==> config.mk <==
export PLATFORM = ihp-sg13g2
export DESIGN_NAME = sigma_ea_unit
export DESIGN_NICKNAME = d
export VERILOG_FILES = /design/src/rtl/sigma_pkg.sv /design/src/rtl/sigma_ea_scale.sv /design/src/rtl/sigma_ea_unit.sv
export SDC_FILE = /design/constraint.sdc
export NUM_CORES = 1
export LEC_CHECK = 0
export BUFFER_PORTS_ARGS = -buffer_cell sg13g2_buf_2
export CORE_ASPECT_RATIO = 0.75
export CORE_MARGIN = 17
export CORE_UTILIZATION = 40
export CTS_CLUSTER_DIAMETER = 120
export DETAILED_ROUTE_END_ITERATION = 12
export GPL_TIMING_DRIVEN = 0
export PLACE_DENSITY = 0.71
export SLEW_MARGIN = 10
export SYNTH_ARGS = -nofsm -noshare
export SYNTH_HDL_FRONTEND = slang
export SYNTH_SLANG_ARGS = --single-unit
==> constraint.sdc <==
create_clock -name clock -period 2.6 [get_ports clock]
set_input_delay 0.26 -clock clock [delete_from_list [all_inputs] [get_ports clock]]
set_output_delay 0.26 -clock clock [all_outputs]
set_load 0.01 [all_outputs]
==> src/rtl/sigma_pkg.sv <==
// Shared Sigma definitions: opcode constants, operand-size classes and the
// state encoding of the effective-address engine.
package sigma_pkg;

    typedef enum logic [1:0] {SZ_BYTE, SZ_HALF, SZ_WORD, SZ_DOUBLE} size_e;

    typedef enum logic [2:0] {
        ST_IDLE, ST_DECODE, ST_IMM, ST_IND, ST_INDEX, ST_OPF, ST_FAULT, ST_DONE
    } state_e;

    localparam logic [6:0] OP_LCFI = 7'h02;
    localparam logic [6:0] OP_AD   = 7'h10;
    localparam logic [6:0] OP_CD   = 7'h11;
    localparam logic [6:0] OP_LD   = 7'h12;
    localparam logic [6:0] OP_STD  = 7'h15;
    localparam logic [6:0] OP_AI   = 7'h20;
    localparam logic [6:0] OP_CI   = 7'h21;
    localparam logic [6:0] OP_LI   = 7'h22;
    localparam logic [6:0] OP_MI   = 7'h23;
    localparam logic [6:0] OP_AW   = 7'h30;
    localparam logic [6:0] OP_CW   = 7'h31;
    localparam logic [6:0] OP_LW   = 7'h32;
    localparam logic [6:0] OP_STW  = 7'h35;
    localparam logic [6:0] OP_AH   = 7'h50;
    localparam logic [6:0] OP_CH   = 7'h51;
    localparam logic [6:0] OP_LH   = 7'h52;
    localparam logic [6:0] OP_STH  = 7'h55;
    localparam logic [6:0] OP_CB   = 7'h71;
    localparam logic [6:0] OP_LB   = 7'h72;
    localparam logic [6:0] OP_STB  = 7'h75;

    // Anything not listed as byte/half/double addresses a full word.
    function automatic size_e op_size(input logic [6:0] op);
        case (op)
            OP_CB, OP_LB, OP_STB:          return SZ_BYTE;
            OP_AH, OP_CH, OP_LH, OP_STH:   return SZ_HALF;
            OP_AD, OP_CD, OP_LD, OP_STD:   return SZ_DOUBLE;
            default:                       return SZ_WORD;
        endcase
    endfunction

    function automatic logic op_is_immediate(input logic [6:0] op);
        return op inside {OP_LCFI, OP_AI, OP_CI, OP_LI, OP_MI};
    endfunction

endpackage

==> src/rtl/sigma_ea_scale.sv <==
// Post-index adder: word reference promoted to a byte address plus the index
// register shifted by operand size; the sum wraps at ADDR_W+2 bits.
module sigma_ea_scale
    import sigma_pkg::*;
#(
    parameter int ADDR_W = 17
) (
    input  logic [ADDR_W-1:0] i_ref,
    input  logic [31:0]       i_x,
    input  logic [1:0]        i_size,
    output logic [ADDR_W+1:0] o_ea
);

    logic [31:0] w_base;
    logic [31:0] w_off;

    always_comb begin
        w_base = 32'({i_ref, 2'b00});
        w_off  = i_x;
        case (size_e'(i_size))
            SZ_HALF:   w_off = i_x << 1;
            SZ_WORD:   w_off = i_x << 2;
            // doublewords are doubleword-aligned: the low ref bit is dropped
            SZ_DOUBLE: begin
                w_base = 32'({i_ref[ADDR_W-1:1], 3'b000});
                w_off  = i_x << 3;
            end
            default: ;
        endcase
    end

    assign o_ea = (ADDR_W+2)'(w_base + w_off);

endmodule

==> src/rtl/sigma_ea_unit.sv <==
// Sigma effective-address / operand-fetch engine: immediate decode, bounded
// indirection, size-scaled post-indexing and an optional operand read.
module sigma_ea_unit
    import sigma_pkg::*;
#(
    parameter int ADDR_W       = 17,
    parameter int MAX_INDIRECT = 1,
    parameter int FETCH_ENABLE = 1
) (
    input  logic              clock,
    input  logic              reset_n,
    input  logic              start,
    input  logic [31:0]       instr,
    input  logic              fetch_op,
    output logic              busy,
    output logic [2:0]        x_sel,
    input  logic [31:0]       x_data,
    output logic              mem_req,
    output logic [ADDR_W-1:0] mem_addr,
    input  logic              mem_ready,
    input  logic [31:0]       mem_rdata,
    output logic              done,
    output logic [ADDR_W+1:0] ea,
    output logic [31:0]       operand,
    output logic              immediate,
    output logic              fault
);

    state_e            r_state, w_next;
    logic [7:0]        r_hdr;       // {I, opcode}
    logic [19:0]       r_low;       // {X, ref}, also the immediate field
    logic [ADDR_W-1:0] r_ref;
    logic              r_fop;
    logic [7:0]        r_lvl;
    logic [ADDR_W+1:0] r_ea;
    logic [31:0]       r_operand;
    logic              r_immediate;
    logic              r_fault;

    logic [6:0]        w_op;
    logic [2:0]        w_xs;
    logic [31:0]       w_x;
    logic [ADDR_W+1:0] w_ea;
    logic              w_chain;
    logic              w_more;
    logic              w_fetch;

    assign w_op    = r_hdr[6:0];
    assign w_xs    = r_low[19:17];
    assign w_x     = (w_xs == 3'd0) ? 32'd0 : x_data;
    // with a single allowed level the chain bit is ignored entirely
    assign w_chain = (MAX_INDIRECT > 1) && mem_rdata[31];
    assign w_more  = r_lvl < 8'(MAX_INDIRECT);
    assign w_fetch = r_fop && (FETCH_ENABLE != 0);

    sigma_ea_scale #(.ADDR_W(ADDR_W)) u_scale (
        .i_ref  (r_ref),
        .i_x    (w_x),
        .i_size (op_size(w_op)),
        .o_ea   (w_ea)
    );

    always_ff @(posedge clock or negedge reset_n) begin
        if (!reset_n) r_state <= ST_IDLE;
        else          r_state <= w_next;
    end

    always_comb begin
        w_next = r_state;
        case (r_state)
            ST_IDLE:   if (start) w_next = ST_DECODE;
            ST_DECODE: begin
                if (op_is_immediate(w_op)) w_next = ST_IMM;
                else if (r_hdr[7])         w_next = ST_IND;
                else                       w_next = ST_INDEX;
            end
            ST_IMM:    w_next = ST_DONE;
            ST_IND: begin
                if (mem_ready) begin
                    if (w_chain) w_next = w_more ? ST_IND : ST_FAULT;
                    else         w_next = ST_INDEX;
                end
            end
            ST_INDEX:  w_next = w_fetch ? ST_OPF : ST_DONE;
            ST_OPF:    if (mem_ready) w_next = ST_DONE;
            ST_FAULT:  w_next = ST_DONE;
            ST_DONE:   w_next = ST_IDLE;
            default:   w_next = ST_IDLE;
        endcase
    end

    always_comb begin
        busy     = (r_state != ST_IDLE) && (r_state != ST_DONE);
        done     = (r_state == ST_DONE);
        mem_req  = (r_state == ST_IND) || (r_state == ST_OPF);
        mem_addr = '0;
        x_sel    = 3'd0;
        if (r_state == ST_IND)   mem_addr = r_ref;
        if (r_state == ST_OPF)   mem_addr = r_ea[ADDR_W+1:2];
        if (r_state == ST_INDEX) x_sel = w_xs;
    end

    always_ff @(posedge clock or negedge reset_n) begin
        if (!reset_n) begin
            r_hdr       <= '0;
            r_low       <= '0;
            r_ref       <= '0;
            r_fop       <= 1'b0;
            r_lvl       <= '0;
            r_ea        <= '0;
            r_operand   <= '0;
            r_immediate <= 1'b0;
            r_fault     <= 1'b0;
        end else begin
            case (r_state)
                ST_IDLE: if (start) begin
                    r_hdr       <= instr[31:24];
                    r_low       <= instr[19:0];
                    r_ref       <= instr[ADDR_W-1:0];
                    r_fop       <= fetch_op;
                    r_lvl       <= 8'd1;
                    r_ea        <= '0;
                    r_operand   <= '0;
                    r_immediate <= 1'b0;
                    r_fault     <= 1'b0;
                end
                ST_IMM: begin
                    r_operand   <= {{12{r_low[19]}}, r_low};
                    r_immediate <= 1'b1;
                end
                ST_IND: if (mem_ready) begin
                    r_ref <= mem_rdata[ADDR_W-1:0];
                    if (w_chain && w_more) r_lvl <= r_lvl + 8'd1;
                end
                ST_INDEX: r_ea <= w_ea;
                ST_OPF:   if (mem_ready) r_operand <= mem_rdata;
                ST_FAULT: begin
                    r_ea      <= '0;
                    r_operand <= '0;
                    r_fault   <= 1'b1;
                end
                default: ;
            endcase
        end
    end

    assign ea        = r_ea;
    assign operand   = r_operand;
    assign immediate = r_immediate;
    assign fault     = r_fault;

endmodule

==> ihp-sg13g2_excerpts/config.mk <==
# Some lines of ihp-sg13g2/config.mk
# The design's config.mk overrides what is set with ?=.
export DONT_USE_CELLS += \
sg13g2_lgcp_1 \
sg13g2_sighold \
sg13g2_slgcp_1 \
sg13g2_dfrbp_2
export IO_PLACER_V ?= Metal2
export IO_PLACER_H ?= Metal3
export MIN_ROUTING_LAYER    ?= Metal2
export MAX_ROUTING_LAYER    ?= Metal5
==> ihp-sg13g2_excerpts/tech.lef <==
# Some lines of ihp-sg13g2/lef/sg13g2_tech.lef
LAYER Metal2
  TYPE ROUTING ;
  DIRECTION VERTICAL ;
  PITCH 0.48 ;
  WIDTH 0.20 ;
END Metal2
LAYER Metal3
  TYPE ROUTING ;
  DIRECTION HORIZONTAL ;
  PITCH 0.42 ;
  WIDTH 0.20 ;
END Metal3
LAYER Metal4
  TYPE ROUTING ;
  DIRECTION VERTICAL ;
  PITCH 0.48 ;
  WIDTH 0.20 ;
END Metal4
LAYER Metal5
  TYPE ROUTING ;
  DIRECTION HORIZONTAL ;
  PITCH 0.42 ;
  WIDTH 0.20 ;
END Metal5
# Some lines of ihp-sg13g2/lef/sg13g2_stdcell.lef
SITE CoreSite
  CLASS CORE ;
  SIZE 0.48 BY 3.78 ;
END CoreSite
==> ihp-sg13g2_excerpts/setRC.tcl <==
# Some lines of ihp-sg13g2/setRC.tcl
# Resistance in kohm and capacitance in pF, per um of wire. Final timing uses extracted values instead.
set_layer_rc -layer Metal2 -resistance 2.53519E-03 -capacitance 1.69121E-04
set_layer_rc -layer Metal3 -resistance 1.54329E-03 -capacitance 1.82832E-04
set_layer_rc -layer Metal4 -resistance 6.31424E-04 -capacitance 1.66454E-04
set_layer_rc -layer Metal5 -resistance 6.84051E-04 -capacitance 8.57431E-05
set_wire_rc -signal -resistance 2.07259E-03 -capacitance 1.73072E-04
set_wire_rc -clock -resistance 2.48603E-03 -capacitance 1.44812E-04
==> ihp-sg13g2_excerpts/cells.lib <==
/* An excerpt, not the whole library; the values are those that the flow read. Cells: for some kinds
   of gate, the type with the most instances after synthesis of run 1. It also covers part of the
   worst setup path after synthesis of run 1. Delay tables are given for some arcs of that path. Of
   an arc's conditions, only those that set its delay on the path are kept. Other cells, attributes
   and tables are omitted. */
/* ihp-sg13g2/lib/sg13g2_stdcell_typ_1p20V_25C.lib */
library (sg13g2_stdcell_typ_1p20V_25C) {
  delay_model : table_lookup;
  capacitive_load_unit (1,pf);
  leakage_power_unit : "1pW";
  time_unit : "1ns";
  voltage_unit : "1V";
  nom_temperature : 25;
  nom_voltage : 1.2;
  operating_conditions (sg13g2_stdcell_typ_1p20V_25C) {
    process : 1;
    temperature : 25;
    voltage : 1.2;
  }
  lu_table_template (TIMING_DELAY_7x7ds1) {
    variable_1 : input_net_transition;
    variable_2 : total_output_net_capacitance;
  }
  cell (sg13g2_a21oi_1) {
    area : 9.072;
    cell_leakage_power : 114.477;
    pin (Y) {
      direction : "output";
      function : "!((A1*A2)+B1)";
      max_capacitance : 0.3;
    }
    pin (A1) {
      direction : "input";
      capacitance : 0.00301392;
    }
    pin (A2) {
      direction : "input";
      capacitance : 0.00304949;
    }
    pin (B1) {
      direction : "input";
      capacitance : 0.00287829;
    }
  }
  cell (sg13g2_buf_4) {
    area : 14.5152;
    pin (X) {
      direction : "output";
      function : "A";
      max_capacitance : 1.2;
      timing () {
        related_pin : "A";
        timing_sense : positive_unate;
        timing_type : combinational;
        cell_rise (TIMING_DELAY_7x7ds1) {
          index_1 ("0.0186, 0.0966, 0.174, 0.3294, 0.6408, 1.263, 2.5074");
          index_2 ("0.001, 0.0936, 0.156, 0.2592, 0.432, 0.72, 1.2");
          values ( \
            "0.0708627, 0.146472, 0.190494, 0.262318, 0.382614, 0.582578, 0.915767", \
            "0.112562, 0.189354, 0.233147, 0.305124, 0.425221, 0.625319, 0.958699", \
            "0.142069, 0.221334, 0.264958, 0.336668, 0.456993, 0.657009, 0.989728", \
            "0.186016, 0.270647, 0.313167, 0.384914, 0.504516, 0.704125, 1.03711", \
            "0.250398, 0.343617, 0.387176, 0.458528, 0.576566, 0.774763, 1.10751", \
            "0.343592, 0.452729, 0.497676, 0.567669, 0.685707, 0.882699, 1.21466", \
            "0.476174, 0.609273, 0.659483, 0.731131, 0.84833, 1.04444, 1.3752" \
          );
        }
      }
    }
    pin (A) {
      direction : "input";
      capacitance : 0.00370215;
    }
  }
  cell (sg13g2_dfrbpq_1) {
    area : 48.9888;
    cell_leakage_power : 510.516;
    pin (Q) {
      direction : "output";
      function : "IQ";
      max_capacitance : 0.3;
      timing () {
        related_pin : "CLK";
        timing_sense : non_unate;
        timing_type : rising_edge;
        cell_rise (TIMING_DELAY_7x7ds1) {
          index_1 ("0.0186, 0.0966, 0.174, 0.3294, 0.6408, 1.263, 2.5074");
          index_2 ("0.001, 0.0234, 0.039, 0.0648, 0.108, 0.18, 0.3");
          values ( \
            "0.156312, 0.221556, 0.264872, 0.336742, 0.456284, 0.655461, 0.98727", \
            "0.193883, 0.259702, 0.303134, 0.374646, 0.494267, 0.693571, 1.02603", \
            "0.219552, 0.28525, 0.328671, 0.400172, 0.519756, 0.718981, 1.05283", \
            "0.258003, 0.323679, 0.367198, 0.438686, 0.558207, 0.75734, 1.0894", \
            "0.313349, 0.378983, 0.422406, 0.494019, 0.613563, 0.812697, 1.14462", \
            "0.389671, 0.455303, 0.498808, 0.570266, 0.689911, 0.889149, 1.22102", \
            "0.492522, 0.55849, 0.601935, 0.673454, 0.793027, 0.992345, 1.32417" \
          );
        }
      }
    }
    pin (CLK) {
      direction : "input";
      capacitance : 0.00276968;
    }
    pin (D) {
      direction : "input";
      capacitance : 0.00141962;
    }
    pin (RESET_B) {
      direction : "input";
      capacitance : 0.00508666;
    }
    ff (IQ,IQN) {
      clear : "RESET_B'";
      clocked_on : "CLK";
      next_state : "D";
    }
  }
  cell (sg13g2_mux2_1) {
    area : 18.144;
    pin (X) {
      direction : "output";
      function : "(!S*A0)+(S*A1)";
      max_capacitance : 0.3;
      timing () {
        related_pin : "S";
        timing_sense : negative_unate;
        timing_type : combinational;
        when : "(A0 * !A1)";
        cell_fall (TIMING_DELAY_7x7ds1) {
          index_1 ("0.0186, 0.0966, 0.174, 0.3294, 0.6408, 1.263, 2.5074");
          index_2 ("0.001, 0.0234, 0.039, 0.0648, 0.108, 0.18, 0.3");
          values ( \
            "0.138607, 0.204684, 0.240811, 0.299048, 0.395457, 0.555442, 0.821987", \
            "0.171992, 0.237997, 0.274246, 0.332492, 0.428918, 0.58914, 0.855724", \
            "0.193266, 0.259153, 0.295551, 0.353757, 0.450214, 0.610351, 0.876965", \
            "0.223782, 0.289763, 0.326061, 0.384371, 0.480781, 0.640974, 0.90745", \
            "0.268417, 0.334422, 0.370815, 0.429111, 0.525507, 0.685743, 0.952196", \
            "0.330238, 0.396961, 0.433315, 0.491585, 0.588106, 0.748273, 1.01484", \
            "0.412935, 0.481315, 0.517845, 0.576458, 0.672935, 0.833431, 1.0999" \
          );
        }
      }
    }
    pin (A0) {
      direction : "input";
      capacitance : 0.00278055;
    }
    pin (A1) {
      direction : "input";
      capacitance : 0.00288461;
    }
    pin (S) {
      direction : "input";
      capacitance : 0.00505031;
    }
  }
  cell (sg13g2_nand2_1) {
    area : 7.2576;
    cell_leakage_power : 81.2456;
    pin (Y) {
      direction : "output";
      function : "!(A*B)";
      max_capacitance : 0.3;
    }
    pin (A) {
      direction : "input";
      capacitance : 0.00288593;
    }
    pin (B) {
      direction : "input";
      capacitance : 0.00297812;
    }
  }
  cell (sg13g2_o21ai_1) {
    area : 9.072;
    cell_leakage_power : 126.64;
    pin (Y) {
      direction : "output";
      function : "!((A1+A2)*B1)";
      max_capacitance : 0.3;
    }
    pin (A1) {
      direction : "input";
      capacitance : 0.00337155;
    }
    pin (A2) {
      direction : "input";
      capacitance : 0.0033406;
    }
    pin (B1) {
      direction : "input";
      capacitance : 0.00320963;
    }
  }
}
# == After elaboration in Yosys (flattened, before gate mapping) ==
# Index checks and enable logic that the tools add are counted.
# op_classes
add_sub_neg,1
muxes,25
reduce_logical,22
n_eq_ne,30
# ops
operator,n
$pmux W32 S4,1
$pmux W19 S3,2
$mux W17,4
$mux W32,2
$eq A7 B7 Y1 const B,7
$mux W19,2
$pmux W17 S2,1
$eq A7 B5 Y1 const B,4
$eq A7 B6 Y1 const B,4
$mux W3,7
$pmux W3 S7,1
$add A19 B19 Y19,1
$eq A3 B3 Y1 const B,4
$reduce_and A3 Y1,3
$reduce_and A2 Y1,4
$reduce_or A4 Y1,2
$eq A7 B2 Y1 const B,1
$eq A3 B2 Y1 const B,2
$logic_not A3 Y1,2
$ne A2 B2 Y1 const B,3
$pmux W2 S3,1
$reduce_bool A2 Y1,3
$reduce_bool A3 Y1,2
$reduce_bool A5 Y1,1
12 further kinds,14
# word_totals
reg_bits,102
in_bits,101

# == Logic depth before layout (Yosys ltp) ==
# Gate-level depths: netlist of run 1.
# depth
ltp_word,7
ltp_mapped,16

# == By module ==
# Synthesis of run 1 repeated with hierarchy kept, for this count alone.
# hier_totals
hier_cells,679
area_unflattened_um2,11842.7
# by_module_without_submodules
module,cells_each,seq_area_each_um2,area_each_um2,instances
sigma_ea_unit,469,4996.9,9442.4,1
sigma_ea_scale,210,0.0,2400.3,1

# == Worst setup path after synthesis of run 1 ==
# Ideal clock, no wire load.
# synth_timing
path_kind,flip-flop to flip-flop
from,register r_hdr[0]
to,"register r_ea[13], in the netlist ea[13]"
stages_incl_launch_ff,16
path_slack_ns,0.425
arrival_ns,2.048
synth_period_minus_slack_ns,2.175
path_buffers,2
setup_ns,0.127
cell_sequence,dfrbpq_1 > mux2_1 > nor3_1 > buf_4 > a21oi_2 > buf_8 > a221oi_1 > nand3b_1 > nand4_1 > a221oi_1 > or3_2 > a21oi_2 > or2_1 > a221oi_1 > or4_1 > nand3_1
# synth_between
elab_chain_len,7
# synth_rtl
item,line,rtl
start: declaration,sigma_ea_unit.sv:30,logic [7:0] r_hdr;
start signal: assignment,sigma_ea_unit.sv:117,r_hdr <= instr[31:24];
$eq A7 B5 Y1 or $eq A7 B7 Y1 (tied branches),sigma_pkg.sv:34,case (op)
$reduce_or A4 Y1 or $reduce_or A3 Y1 (tied branches),sigma_pkg.sv:34,
$pmux W2 S3 *,sigma_pkg.sv:34,
$eq A2 B2 Y1 or $eq A2 B1 Y1 (tied branches),sigma_ea_scale.sv:20,case (size_e'(i_size))
$pmux W19 S3 or $mux W3 (tied branches),sigma_ea_scale.sv:20,
$add A19 B19 Y19 *,sigma_ea_scale.sv:32,assign o_ea = (ADDR_W+2)'(w_base + w_off);
$pmux W19 S3 *,sigma_ea_unit.sv:115,case (r_state)
end signal: assignment,sigma_ea_unit.sv:135,ST_INDEX: r_ea <= w_ea;
end: declaration,sigma_ea_unit.sv:35,logic [ADDR_W+1:0] r_ea;
# Every way passes the cells marked *; elsewhere a longest branch is shown, timed or not.
# A chain may end at the register's enable or synchronous reset.

# == Worst setup path in the final report of run 1 ==
# layout_timing
from,register r_hdr[0]
to,"register r_ea[5], in the netlist ea[5]"
# Same word-level chain as after synthesis.

# == Cells and area after synthesis of run 1, for the excerpt's cell types ==
# synth_cells_by_type
lib_cell,n,area_um2
dfrbpq_1,102,4996.9
nand2_1,80,580.6
o21ai_1,75,680.4
a21oi_1,61,553.4
mux2_1,47,852.8
buf_4,2,29.0
types not in the excerpt (27),346,3345.8
total,713,11038.8

# == Slew, load and delay along the worst setup path after synthesis of run 1 ==
# Ideal clock, no wire load.
# synth_launch
path_kind,flip-flop to flip-flop
launch_clk_at_ns,0.0000
# synth_arcs
lib_cell,pins,edges,input_transition_ns,fanout,load_cap_pF,arc_delay_ns
dfrbpq_1,CLK -> Q,rise -> rise,0.0000,5,0.0168,0.1933
mux2_1,S -> X,rise -> fall,0.0778,2,0.0051,0.1761
nor3_1,C -> Y,fall -> rise,0.0418,1,0.0039,0.0882
buf_4,A -> X,rise -> rise,0.0920,10,0.0330,0.1367
a21oi_2,B1 -> Y,rise -> fall,0.0519,3,0.0143,0.0472
buf_8,A -> X,fall -> fall,0.0800,10,0.0289,0.1022
a221oi_1,B1 -> Y,fall -> rise,0.0283,4,0.0110,0.1889
nand3b_1,A_N -> Y,rise -> rise,0.2052,2,0.0060,0.1305
nand4_1,B -> Y,rise -> fall,0.0487,2,0.0058,0.1200
a221oi_1,A2 -> Y,fall -> rise,0.1056,2,0.0061,0.1970
or3_2,B -> X,rise -> rise,0.1476,2,0.0118,0.1514
a21oi_2,A2 -> Y,rise -> fall,0.0427,3,0.0103,0.0697
or2_1,B -> X,fall -> fall,0.0560,2,0.0057,0.1150
a221oi_1,B1 -> Y,fall -> rise,0.0364,2,0.0060,0.1463
or4_1,C -> X,rise -> rise,0.1457,1,0.0031,0.1258
nand3_1,B -> Y,rise -> fall,0.0298,1,0.0014,0.0597
# synth_capture
arrival_ns,2.0479
t_required_ns,2.4726
path_slack_ns,0.4247

==> summary by stage, run 1 <==
Floorplanning
The floorplan step defined a die boundary enclosing 0.0402 mm2. The initial utilization of the core area, before any placement, comes to 41.2%. The flow inserted 0 tap cells. The core region is approximately 0.027 mm2. The die width is 226 um. From bottom edge to top edge, the die measures 178 um. The number of standard-cell rows in the floorplan is 37. During I/O placement, the number of pins put on the boundary was 177.

Final layout
The number of nets in the final layout is ~1100. Compared with the post-synthesis result, the final layout area differs by 29.6%. The register cell area after layout is ~0.0050 mm2.

The fill cell total of the finished layout is roughly 1600. The post-route netlist has a little over a fifth of its cells at a drive strength greater than 1. The final antenna diode count is 0.

The multi-input combinational cell area is 0.00539 mm2.

Clock tree
The count of H-tree levels built during CTS is 4. The clock reaches the later pin of the worst-skew pair after 0.30 ns. The tree is rooted in a buf_8. The count of hold-fix buffers inserted at cts is 0. Buffers inserted during clock tree synthesis total 17. The clock tree from TritonCTS is done.

The clock passes through at most 2 buffers. The total clock sinks is 102. The clock-pin slew on the worst setup and hold paths is 0.03 ns.

Timing
In the final timing run, aggregate negative setup slack is -0.0128 ns. Across the routed clock network, the largest skew measured is 0.00348 ns. The final period demand of the worst path is about 2.6 ns. The final worst-path cycle share is 100%. Hold timing on the final database bottoms out at a slack of 0.127 ns. Measured against its own limit, the worst slew margin works out to 78.3%.

The maximum operating frequency is 0.383 GHz. For the pin with the worst max-slew slack, the measured transition is 0.545 ns. The number of hold violations in the final report was 0. The number of max-fanout violations in the final report is 1. Setup repair after global routing could not meet its margin everywhere.

The max-slew violation count is 0. After layout, the worst setup slack is -0.0128 ns. The final setup violation count is 1.

Global route
The via count of the first global-routing pass is 6402. The initial antenna violation count was 0. The total congestion overflow after global routing is 0. Global routing used 10.2% of the available tracks. The largest net degree at the start of global routing is 17.

The first global-routing pass estimated 46.4 mm of wire.

Placement
The total half-perimeter wirelength after legalization and detailed placement is 25.4 mm. The congestion estimate from routability-driven global placement came to 0.548. The pre-CTS setup slack is -0.396 ns.

In this run the tool buffered the top-level ports with 159 buffer cells.

Worst setup path
STA classifies the critical path endpoint as a register. By startpoint and endpoint, the worst setup path is classified as reg2reg. For the worst setup path, the data required time is 2.75 ns. The type of element launching the critical path is a register. The worst-path maximum fanout is 5.

STA puts the critical path data arrival time at 2.77 ns.

Detailed routing
After detailed routing, the average wire length per cell comes to 31.5 um. Before antenna repair, the detailed router went through 4 iterations. Summed over all nets, wire length on Metal3 after detailed routing comes to roughly 16 mm. After detailed routing, the number of remaining DRC violations is 0. The detail route stage leaves a number of antenna-violating nets equal to 0.

The via density per instance is a little over 6. The number of vias after detailed routing is 6247. The length of routed wiring on Metal2 is 14.5 mm.

After the first detailed-routing iteration, the DRC count stood at around 380. The routed wire length on Metal4 is 849 um. After detailed routing, the total wire length is 31.8 mm.

Pwr
The share of power burned in combinational logic is 44.2%. The internal portion of the total power is 0.00561 W. In this run the power spent charging and discharging nets is 0.00292 W. IR analysis of the VDD net gives a maximum drop of around 0.015 V.

Net switching is 34.3% of the power. Power spread over the standard cell area amounts to around 600 mW/mm2. In this run, the clock network consumes 16.7% of the power. The sequential power share is 39.1%. The power after layout is 0.00853 W. For this design the static power due to leakage is just under 900 nW.

Synth
In the post-synthesis netlist, the biggest area contributors are dfrbpq_1, mux2_1, o21ai_1. Summing the areas of all compound-gate instances in the mapped netlist gives between 10% and 20% of the synthesized area. The area fraction of the dominant cell type after synthesis is approximately 45%.

Measured against the total synthesized area, the mux share comes to 7.73%. The number of instances in the synthesized netlist is 713. By area, the combinational part of the netlist is dominated by compound AO/OA/AOI/OAI gates.

The register bit count reported by yosys is 102. For this run, the number of Yosys warnings is 1. The library cell occupying the most area in the post-synthesis netlist is dfrbpq_1. The unique cell type count in the Yosys netlist is 33. The total nets after synthesis is 814. The sequential-to-total area share from yosys stat is 45.3%. The area share of and/or/nand/nor cells after synthesis is 17.6%.

The post-synthesis average cell area is 15.5 um2. In this run the cell area of the synthesized design comes to 0.0110 mm2. Summing the areas of all xor and xnor instances in the mapped netlist gives 3.81% of the synthesized area.

Run status
The run finished, with violations left. The checks that failed: max-fanout violations, negative setup slack.

Worst hold path
The kind of path behind the tightest hold check is in2reg.

Job
Across the run, the number of max-cap violations was 0.
[flip-flops by register name, indices dropped and copies added, names as in the netlist]
register	cells
operand	32
r_low	20
ea	19
r_ref	17
r_hdr	8
r_state	3
fault	1
immediate	1
r_fop	1
[logic make-up after synthesis]
family / count (synthesis)
AOI/OAI and AO/OA: 212
xor gates and xnor gates: 29
buffers and inverters: 95
DFF: 102
muxes: 47
and+or+nand+nor: 228
[worst max-delay path, stage by stage, from the launching register on]
cell and delay, ns:
dfrbpq_2 0.20, mux2_1 0.18, nor3_2 0.15, buf_8 0.12, a21oi_2 0.04, buf_8 0.10, buf_16 0.07, a221oi_1 0.19
buf_2 0.16, buf_8 0.08, buf_8 0.06, buf_8 0.06, buf_1 0.06, buf_1 0.07, buf_1 0.07, buf_1 0.07
buf_1 0.08, buf_1 0.08, buf_1 0.07, buf_1 0.07, buf_1 0.08, buf_1 0.07, o21ai_1 0.06, nand2_1 0.05
xnor2_1 0.09, o21ai_1 0.12
[power groups by stage]
stage,clock [W],sequential [W],combinational [W]
final,0.00142,0.00333,0.00377
after global routing,0.00149,0.00339,0.00412
after global placement,0,0.00333,0.00316
after detailed placement,0,0.00334,0.00341
after CTS,0.00144,0.00333,0.00351
after floorplan,0,0.00332,0.00214
[cells in the final DEF (no fill, tap or decap), drive strengths merged, types with 27 or more instances in the layout]
cell / instances
a22oi: 48
a21oi: 64
dfrbpq: 102
nand2: 80
buf: 346
o21ai: 75
nor2: 51
mux2: 47
xnor2: 27
inv: 47
[path summary, 6_finish.rpt]
path	depth (start not counted)	startpoint	slack [ns]	end
min in group asynchronous	2	reset_n	0.35	r_ref[4]
max	25	r_hdr[0]	-0.01	ea[5]
max reg2reg	25	r_hdr[0]	-0.01	ea[5]
min reg2reg	2	operand[2]	0.28	operand[2]
max in group asynchronous	5	reset_n	1.43	r_hdr[4]
min	3	instr[19]	0.13	r_low[19]
[stage by stage]
step	std cells	utilization, %	instance area [um2]
finish	1011	53.4	14300
global placement	872	46.6	12500
global route	1011	53.4	14300
CTS	986	52.1	14000
detailed placement	934	48.3	12900
floorplan	713	-	11000
[synth_stat cells]
library cell / number
nand2b_2: 1
a22oi_1: 48
inv_1: 37
a21oi_1: 61
xor2_1: 2
or3_1: 7
and4_1: 2
nand3_1: 12
nor4_1: 4
or4_1: 1
nand2b_1: 6
nor2_1: 49
nor2b_1: 17
mux2_1: 47
nor2_2: 2
a21oi_2: 3
o21ai_1: 75
nand2_1: 80
dfrbpq_1: 102
or2_1: 3
buf_8: 2
and3_1: 8
xnor2_1: 27
a21o_1: 7
a221oi_1: 18
and2_1: 14
nor3_1: 16
or3_2: 1
nand3b_1: 3
buf_2: 5
nand4_1: 2
buf_4: 2
buf_1: 49
[repair_timing]
action	4_1_cts	5_1_grt
setup buffers	25	28
resized for setup	13	27
pin swaps	7	25
setup endpoints to repair	8	22
cloned	0	0
[layer usage]
layer / GRT usage (%) / part of all wire, % / up-vias
Metal4: 0.0667 / 2.7 / 4
Metal3: 19.2 / 52 / 164
Metal2: 22.0 / 46 / 2907
Metal5: 0 / 0.11 / -
Metal1: - / - / 3172
[area by class of cell]
cell class / instances / share of cell area [%]
timing repair buffer: 272 / 17.1
multi-input combinational: 516 / 37.7
buffer: 57 / 3.32
clock inverter: 10 / 0.380
sequential: 102 / 34.9
inverter: 37 / 1.41
clock buffer: 17 / 5.24
Note: power is estimated with default switching activity, not from simulation.
==> run 2: changes to the inputs <==
--- a/config.mk
+++ b/config.mk
@@ -13,6 +13,7 @@
 export DETAILED_ROUTE_END_ITERATION = 12
 export GPL_TIMING_DRIVEN = 0
 export PLACE_DENSITY = 0.71
+export REMOVE_ABC_BUFFERS = 1
 export SLEW_MARGIN = 10
 export SYNTH_ARGS = -nofsm -noshare
 export SYNTH_HDL_FRONTEND = slang
==> run 2 against run 1 <==
Worst setup slack improved by 0.17 ns. Via count decreased by 6.2%. Clock skew increased by 0.0087 ns. Final cell count decreased by 6.5%. Combinational power decreased by 12%. Wire length decreased by 7.4%. Sequential power about the same. First-iteration DRC count decreased by 14%. Critical path depth decreased by 9. Global-route usage decreased by 0.51 points. Register-to-register slack improved by 0.17 ns. The flow finishes with violations (max-fanout violations). Worst hold slack got worse by 0.011 ns.
==> summary by stage, run 2 (same netlist as run 1, synthesis figures left out) <==
Clock tree
The count of hold-fix buffers inserted at cts is 0 (unchanged). The total clock sinks was 102 (unchanged). The TritonCTS buffer count is 17 (unchanged). The clock insertion delay at the later pin of the skew report is 0.31 ns (was 0.30 ns).

The clock tree from TritonCTS is done (unchanged). The clock-pin slew on the worst setup and hold paths is 0.03 ns (about the same). The root buffer selected by CTS is buf_8 (unchanged).

The maximum clock path buffer count is 2 (unchanged). The count of H-tree levels built during CTS is 4 (unchanged).

Detailed routing
The routed length per placed instance was 31.2 um (was 31.5 um). The number of vias after detailed routing is 5861 (was 6247). The number of DRC markers in iteration 0 was 324 (was 378). The number of detailed-route iterations in the first pass is 4 (unchanged). The via density per instance was 6.20 (was 6.18).

The sum of routed wire length over all layers came to 29.5 mm (was 31.8 mm). The count of nets left with antenna violations after detail routing was 0 (unchanged). The count of unresolved DRC violations after routing is 0 (unchanged).

Worst setup path
The kind of end point of the critical path is a register (unchanged). The standard cell with the maximum stage delay on the critical path is dfrbpq_1 (was dfrbpq_2). The worst reg-to-reg path cell count is 16 (was 25). The register-to-register path setup slack came to 0.16 ns (was -0.01 ns). The type of the worst setup path is reg2reg (unchanged). Walking the worst path, the cells encountered are or3_1, buf_1, buf_2, nand2_1, a221oi_1, or3_1, a22oi_1, nand4_1, a221oi_1, buf_2, or3_2, a21oi_2, or2_1, a221oi_1, or4_1, nand3_1. The worst path required time is 2.78 ns (was 2.75 ns). The critical path arrival is 2.62 ns (was 2.77 ns).

The most frequent cell on the critical path is a221oi_1 (was buf_1). The type of element launching the critical path is a register (unchanged). The worst-path maximum fanout is 8 (was 5). The cell class contributing the biggest share of worst-path delay is simple AND/OR/NAND/NOR gates (was buffers and inverters). The delay of the slowest cell on the worst path is 0.23 ns (was 0.20 ns).

The capture instance of the worst register-to-register path is ea[13] (was ea[5]). The number of buffers and inverters on the critical path is 3 (was 17). The startpoint of the worst register-to-register path was r_low[18] (was r_hdr[0]).

Worst hold path
The startpoint of the most critical hold path is instr[19] (unchanged). The kind of path behind the tightest hold check was in2reg (unchanged). The endpoint of the worst hold-timing path is r_low[19] (unchanged).

The number of stages on the worst hold path is 3 (unchanged).

Global route
The total congestion overflow after global routing is 0 (unchanged). The peak-usage layer in the global routing report is Metal2 (unchanged). The fraction of Metal3 tracks used by global routing is 17.1% (was 19.2%). The via count of the first global-routing pass came to 6114 (was 6402). The global-route usage over all layers is 9.73% (was 10.2%).

The global routing usage on Metal4 is 0% (was 0.0667%). The initial antenna violation count is 0 (unchanged). The global-route wire length before repair was 43.8 mm (was 46.4 mm).

The global-route Metal2 utilization is 22.4% (was 22.0%). The largest net degree at the start of global routing is 17 (unchanged).

Final layout
The number of flip-flops in the largest register is 32 (unchanged). The number of nets in the final layout is 1038 (was 1104). The final antenna diode count came to 0 (unchanged). The proportion of layout cells with a drive suffix above 1 was 21.6% (about the same). The area growth from synthesis to final layout came to 23.8% (was 29.6%).

The final instance count without filler cells is 945 (was 1011). The most frequent standard cell in the layout excluding fill and tap cells is buf_2 (unchanged). Commonest cells after routing, fill and taps aside: buf_2, dfrbpq_1, buf_1 (was buf_2, buf_1, dfrbpq_1).

Pwr
The switching power summed over all nets is 0.00272 W (was 0.00292 W). The power density over the cells is 593 mW/mm2 (was 596 mW/mm2). The clock power share came to 17.5% (was 16.7%). The maximum VDD drop is 0.00891 V (was 0.0147 V). The sequential power share is 41.5% (was 39.1%). The share of power burned in combinational logic is 41.0% (was 44.2%).

The switching share of total power is 33.5% (was 34.3%). The leakage power summed over all cells is 898 nW (was 864 nW). The cell internal power dissipation came to 0.00539 W (was 0.00561 W).

Placement
The count of input and output buffers is 159 (unchanged). The number of placed instances with taps included is 903 (was 934). The global placer's final weighted congestion came to 0.568 (was 0.548).

The total half-perimeter wirelength after legalization and detailed placement is 23.4 mm (was 25.4 mm).

Floorplanning
The total die area is 0.0402 mm2 (unchanged). The number of primary I/O pins is 177 (unchanged). The number of well taps came to 0 (unchanged). The height of the die is 178 um (unchanged). The starting utilization of the core area was 41.2% (unchanged). The number of standard-cell rows in the floorplan came to 37 (unchanged). The placeable core region is 0.0268 mm2 (unchanged). The die width is 226 um (unchanged).

Timing
The max-slew headroom at the worst pin is 84.5% (was 78.3%). The final setup TNS was 0 ns (was -0.0128 ns). The number of hold violations in the final report is 0 (unchanged).

The number of max-fanout violations in the final report is 1 (unchanged). The max-slew violation count is 0 (unchanged). The final period demand of the worst path was 2.44 ns (was 2.61 ns). The clock skew is 0.0122 ns (was 0.00348 ns). The slew of the pin with the lowest slew margin is 0.388 ns (was 0.545 ns). The maximum operating frequency is 0.410 GHz (was 0.383 GHz). The final worst-path cycle share is 93.9% (was 100%). The final setup violation count is 0 (was 1).

Job
The number of maximum-capacitance violations is 0 (unchanged).

Run status
Failing checks: max-fanout violations (was max-fanout violations, negative setup slack). Status: complete, but fails checks (unchanged).
[run 2: cell count changes in the layout (fill, tap and decap cells not counted), moves of 2 or more]
cell | previous run | this run
buf_1 | 141 | 89
buf_8 | 10 | 4
a21oi_2 | 6 | 4
a21oi_1 | 58 | 60
buf_2 | 174 | 169
buf_4 | 4 | 2
[run 2: timing repair]
action                                  CTS  global route
pin swaps                                 4             9
gates resized for setup                   5            20
endpoints found under the setup margin   11            15
setup buffers                             7             9
[run 2: through the flow]
stage	util [%]	instance area, um2	total power (W)	worst slack [ns]	hold slack, ns
3_3_place_gp	44.8	12000	0.00632	-2.57	0.269
5_1_grt	51.0	13700	0.00860	-0.0000842	0.116
6_report	51.0	13700	0.00811	0.160	0.116
2_1_floorplan	-	10600	0.00534	-0.661	0.274
3_5_place_dp	47.2	12700	0.00656	-0.250	0.276
4_1_cts	50.5	13500	0.00803	0.00567	0.104
[run 2: worst max path at each step]
| stage | cells past startpoint | from | endpoint | slack (ns) |
|---|---|---|---|---|
| 4_1_cts | 18 | r_hdr[6] | ea[13] | 0.006 |
| 5_1_grt | 16 | r_low[18] | ea[13] | -0.00008 |
| 2_1_floorplan | 4 | r_state[0] | r_ref[0] | -0.66 |
| 3_5_place_dp | 15 | r_hdr[0] | ea[13] | -0.25 |
| 6_report | 16 | r_low[18] | ea[13] | 0.16 |
| 3_3_place_gp | 5 | r_state[0] | r_ref[1] | -2.57 |
[run 2: power by group through the flow]
stage | registers, W | logic (W) | clock network (W)
5_1_grt | 0.00342 | 0.00368 | 0.00149
2_1_floorplan | 0.00340 | 0.00194 | 0
3_5_place_dp | 0.00337 | 0.00319 | 0
3_3_place_gp | 0.00344 | 0.00289 | 0
6_report | 0.00336 | 0.00333 | 0.00142
4_1_cts | 0.00336 | 0.00323 | 0.00143
[run 2: cell type report]
cell class	instances	area, um2
clock inverter	10	54.4
sequential	102	5000
timing repair buffer	263	2280
inverter	37	201
fill	1582	13100
clock buffer	17	749
multi-input combinational	516	5390
[run 2: worst min-delay path: cells and delay by family]
| kind | cells | cell delay (ns) |
|---|---|---|
| and+or+nand+nor | 1 | 0.03 |
| buffers and inverters | 1 | 0.06 |
| AOI/OAI and AO/OA | 1 | 0.04 |
[run 2: routing by layer]
metal,up-vias,routed length (um)
Metal1,3031,-
Metal2,2711,14300
Metal3,113,14300
Metal4,6,747
Metal5,-,75
==> run 3: changes to the inputs <==
--- a/config.mk
+++ b/config.mk
@@ -17,4 +17,5 @@
 export SLEW_MARGIN = 10
 export SYNTH_ARGS = -nofsm -noshare
 export SYNTH_HDL_FRONTEND = slang
+export SYNTH_HIERARCHICAL = 1
 export SYNTH_SLANG_ARGS = --single-unit
==> run 3 against run 2 <==
The run ends with max-fanout violations, negative setup slack unresolved. Register-to-register slack worse by 0.25 ns. Count of clock-buffer cells in the layout stayed put. Utilization is 1.0 points lower. Synthesized area is 6.1% higher. Worst setup slack worse by 0.25 ns. First-iteration DRC count is 1.9% lower. Sequential share of layout area is 1.2 points lower. Final cell count is 3.9% lower. Clock power hardly changed. Critical endpoint is now ea[16]. Largest power group is now combinational logic.
==> summary by stage, run 3 <==
Run status
Status: complete, but fails checks (unchanged). Failing checks: max-fanout violations, negative setup slack (was max-fanout violations).

Final layout
The number of flip-flops in the largest register is 32 (unchanged). The final antenna diode count was 0 (unchanged). The number of nets in the final layout is 1001 (was 1038).

Commonest cells after routing, fill and taps aside: buf_2, mux2_1, dfrbpq_1 (was buf_2, dfrbpq_1, buf_1). The most frequent standard cell in the layout excluding fill and tap cells is buf_2 (unchanged). The proportion of layout cells with a drive suffix above 1 is 24.2% (was 21.6%).

The share of the core filled with cells is 50.0% (was 51.0%). The final instance count without filler cells came to 908 (was 945). The area growth from synthesis to final layout is 20.9% (was 23.8%).

The multi-input combinational cell area came to 0.00570 mm2 (was 0.00539 mm2). The register cell area after layout came to 0.00501 mm2 (was 0.00500 mm2). The fill cell total of the finished layout is 1651 (was 1582). The post-layout instance area was 0.0142 mm2 (was 0.0137 mm2).

Clock tree
The count of H-tree levels built during CTS came to 4 (unchanged). The clock insertion delay at the later pin of the skew report is 0.30 ns (was 0.31 ns). The maximum clock path buffer count was 2 (unchanged).

The root buffer selected by CTS is buf_8 (unchanged). The clock-pin slew on the worst setup and hold paths was 0.03 ns (about the same). The clock tree from TritonCTS is done (unchanged). The TritonCTS buffer count is 17 (unchanged). The total clock sinks is 102 (unchanged).

Job
The number of maximum-capacitance violations was 0 (unchanged).

Worst setup path
The critical path arrival is 2.88 ns (was 2.62 ns). The capture instance of the worst register-to-register path is ea[16] (was ea[13]). The worst path required time was 2.79 ns (was 2.78 ns). The startpoint of the worst register-to-register path is r_hdr[1] (was r_low[18]). The type of element launching the critical path is a register (unchanged). The kind of end point of the critical path is a register (unchanged). The worst-path maximum fanout is 5 (was 8).

The type of the worst setup path is reg2reg (unchanged). The termination of the worst setup path is ea[16] (was ea[13]). The startpoint of the most critical setup path is r_hdr[1] (was r_low[18]). The register-to-register path setup slack is -0.09 ns (was 0.16 ns).

The worst reg-to-reg path cell count is 21 (was 16).

Detailed routing
The via density per instance is 5.89 (was 6.20). The number of vias after detailed routing is 5350 (was 5861). The count of unresolved DRC violations after routing is 0 (unchanged). The number of detailed-route iterations in the first pass is 4 (unchanged). The routed wire length on Metal4 is 234 um (was 747 um).

The routed length per placed instance is 30.5 um (was 31.2 um). The count of nets left with antenna violations after detail routing is 0 (unchanged). The length of routed wiring on Metal2 is 14.1 mm (was 14.3 mm). The sum of routed wire length over all layers was 27.7 mm (was 29.5 mm). The number of DRC markers in iteration 0 is 318 (was 324). The Metal3 routed wirelength is 13.3 mm (was 14.3 mm).

Timing
The maximum operating frequency is 0.371 GHz (was 0.410 GHz). The number of max-fanout violations in the final report was 1 (unchanged). The max-slew violation count is 0 (unchanged). The slew of the pin with the lowest slew margin is 0.318 ns (was 0.388 ns). Setup repair after global routing could not meet its margin everywhere.

The number of hold violations in the final report is 0 (unchanged). The final worst-path cycle share is 104% (was 93.9%). The post-layout worst setup margin came to -0.0921 ns (was 0.160 ns). The final setup violation count is 3 (was 0).

The clock skew came to 0.00602 ns (was 0.0122 ns). The final hold slack came to 0.153 ns (was 0.116 ns). The final period demand of the worst path is 2.69 ns (was 2.44 ns).

The max-slew headroom at the worst pin is 87.3% (was 84.5%).

Placement
The number of placed instances with taps included is 859 (was 903). The pre-CTS setup slack is -0.940 ns (was -0.250 ns). The total half-perimeter wirelength after legalization and detailed placement is 22.1 mm (was 23.4 mm).

The post-place instance area is 0.0130 mm2 (was 0.0127 mm2). The count of input and output buffers came to 159 (unchanged). The global placer's final weighted congestion is 0.540 (was 0.568).

Floorplanning
The total die area is 0.0422 mm2 (was 0.0402 mm2). The height of the die is 182 um (was 178 um). The number of standard-cell rows in the floorplan is 38 (was 37). The number of well taps is 0 (unchanged). The starting utilization of the core area is 41.4% (was 41.2%). The number of primary I/O pins is 177 (unchanged). The die width is 232 um (was 226 um). The placeable core region is 0.0283 mm2 (was 0.0268 mm2).

Pwr
The power density over the cells is 602 mW/mm2 (was 593 mW/mm2). The maximum VDD drop is 0.00903 V (was 0.00891 V). The leakage power summed over all cells is 973 nW (was 898 nW).

Global route
The total congestion overflow after global routing came to 0 (unchanged). The global-route wire length before repair is 42.1 mm (was 43.8 mm). The global-route usage over all layers is 8.68% (was 9.73%).

The via count of the first global-routing pass is 5792 (was 6114). The initial antenna violation count came to 0 (unchanged). The largest net degree at the start of global routing is 17 (unchanged).

Synth
The synthesized cell area was 0.0117 mm2 (was 0.0110 mm2). The post-synthesis average cell area is 17.6 um2 (was 15.5 um2). The number of instances in the synthesized netlist is 665 (was 713). The yosys synthesis warning count is 4 (was 1).

Worst hold path
The kind of path behind the tightest hold check was in2reg (unchanged).
==> run 3: critical path: stages, from the launching register on <==
cell	delay [ns]
dfrbpq_2	0.20
nand2_2	0.03
nand3b_1	0.12
or3_1	0.24
buf_8	0.11
mux2_1	0.15
and3_1	0.12
a221oi_1	0.07
buf_2	0.11
o21ai_1	0.16
a221oi_1	0.11
buf_2	0.12
buf_2	0.08
nand3_1	0.04
nand4_1	0.18
a21o_1	0.17
and2_2	0.10
o21ai_1	0.16
buf_1	0.12
xnor2_1	0.09
a22oi_1	0.08
inv_1	0.04
==> run 3: layer usage <==
layer | global-route usage, % | vias up | part of all wire, %
Metal3 | 15.1 | 65 | 48
Metal4 | 0.0520 | 5 | 0.84
Metal5 | 0 | - | 0.14
Metal1 | - | 2843 | -
Metal2 | 20.1 | 2437 | 51
==> run 3: final cells by class <==
| class | count | area share [%] |
|---|---|---|
| clock inverters | 10 | 0.384 |
| repair buffers | 258 | 15.9 |
| clock buffers | 17 | 5.29 |
| flip-flops and latches | 102 | 35.3 |
| inverters | 74 | 2.91 |
| multi-input cells | 447 | 40.2 |
==> run 3: how the worst min path moves through the flow <==
stage               slack, ns  endpoint  startpoint  cells after the start
floorplan                0.30     r_fop       r_fop                      1
global placement         0.29     fault       fault                      2
detailed placement       0.30     ea[1]       ea[1]                      2
CTS                      0.14  r_low[7]    instr[7]                      2
global route             0.12  r_hdr[3]   instr[27]                      2
finish                   0.15  r_hdr[4]   instr[28]                      2
==> run 3: power by group <==
group	internal, W	switching (W)	total (W)
registers	0.00302	0.000323	0.00334
logic	0.00187	0.00189	0.00376
clock network	0.000933	0.000493	0.00143
total	0.00582	0.00271	0.00853
==> run 3: metrics by stage <==
stage	power [W]	setup TNS, ns
floorplan	0.00581	-10.71
CTS	0.00848	-0.0809
finish	0.00853	-0.236
global route	0.00905	-1.47
global placement	0.00681	-36.32
detailed placement	0.00689	-7.95
==> run 3: timing repair <==
item                       4_1_cts  5_1_grt
setup buffers                   17        7
gates resized for setup         30        9
setup endpoints to repair       13       17
hold buffers                     0        0
pin swaps                       15       15
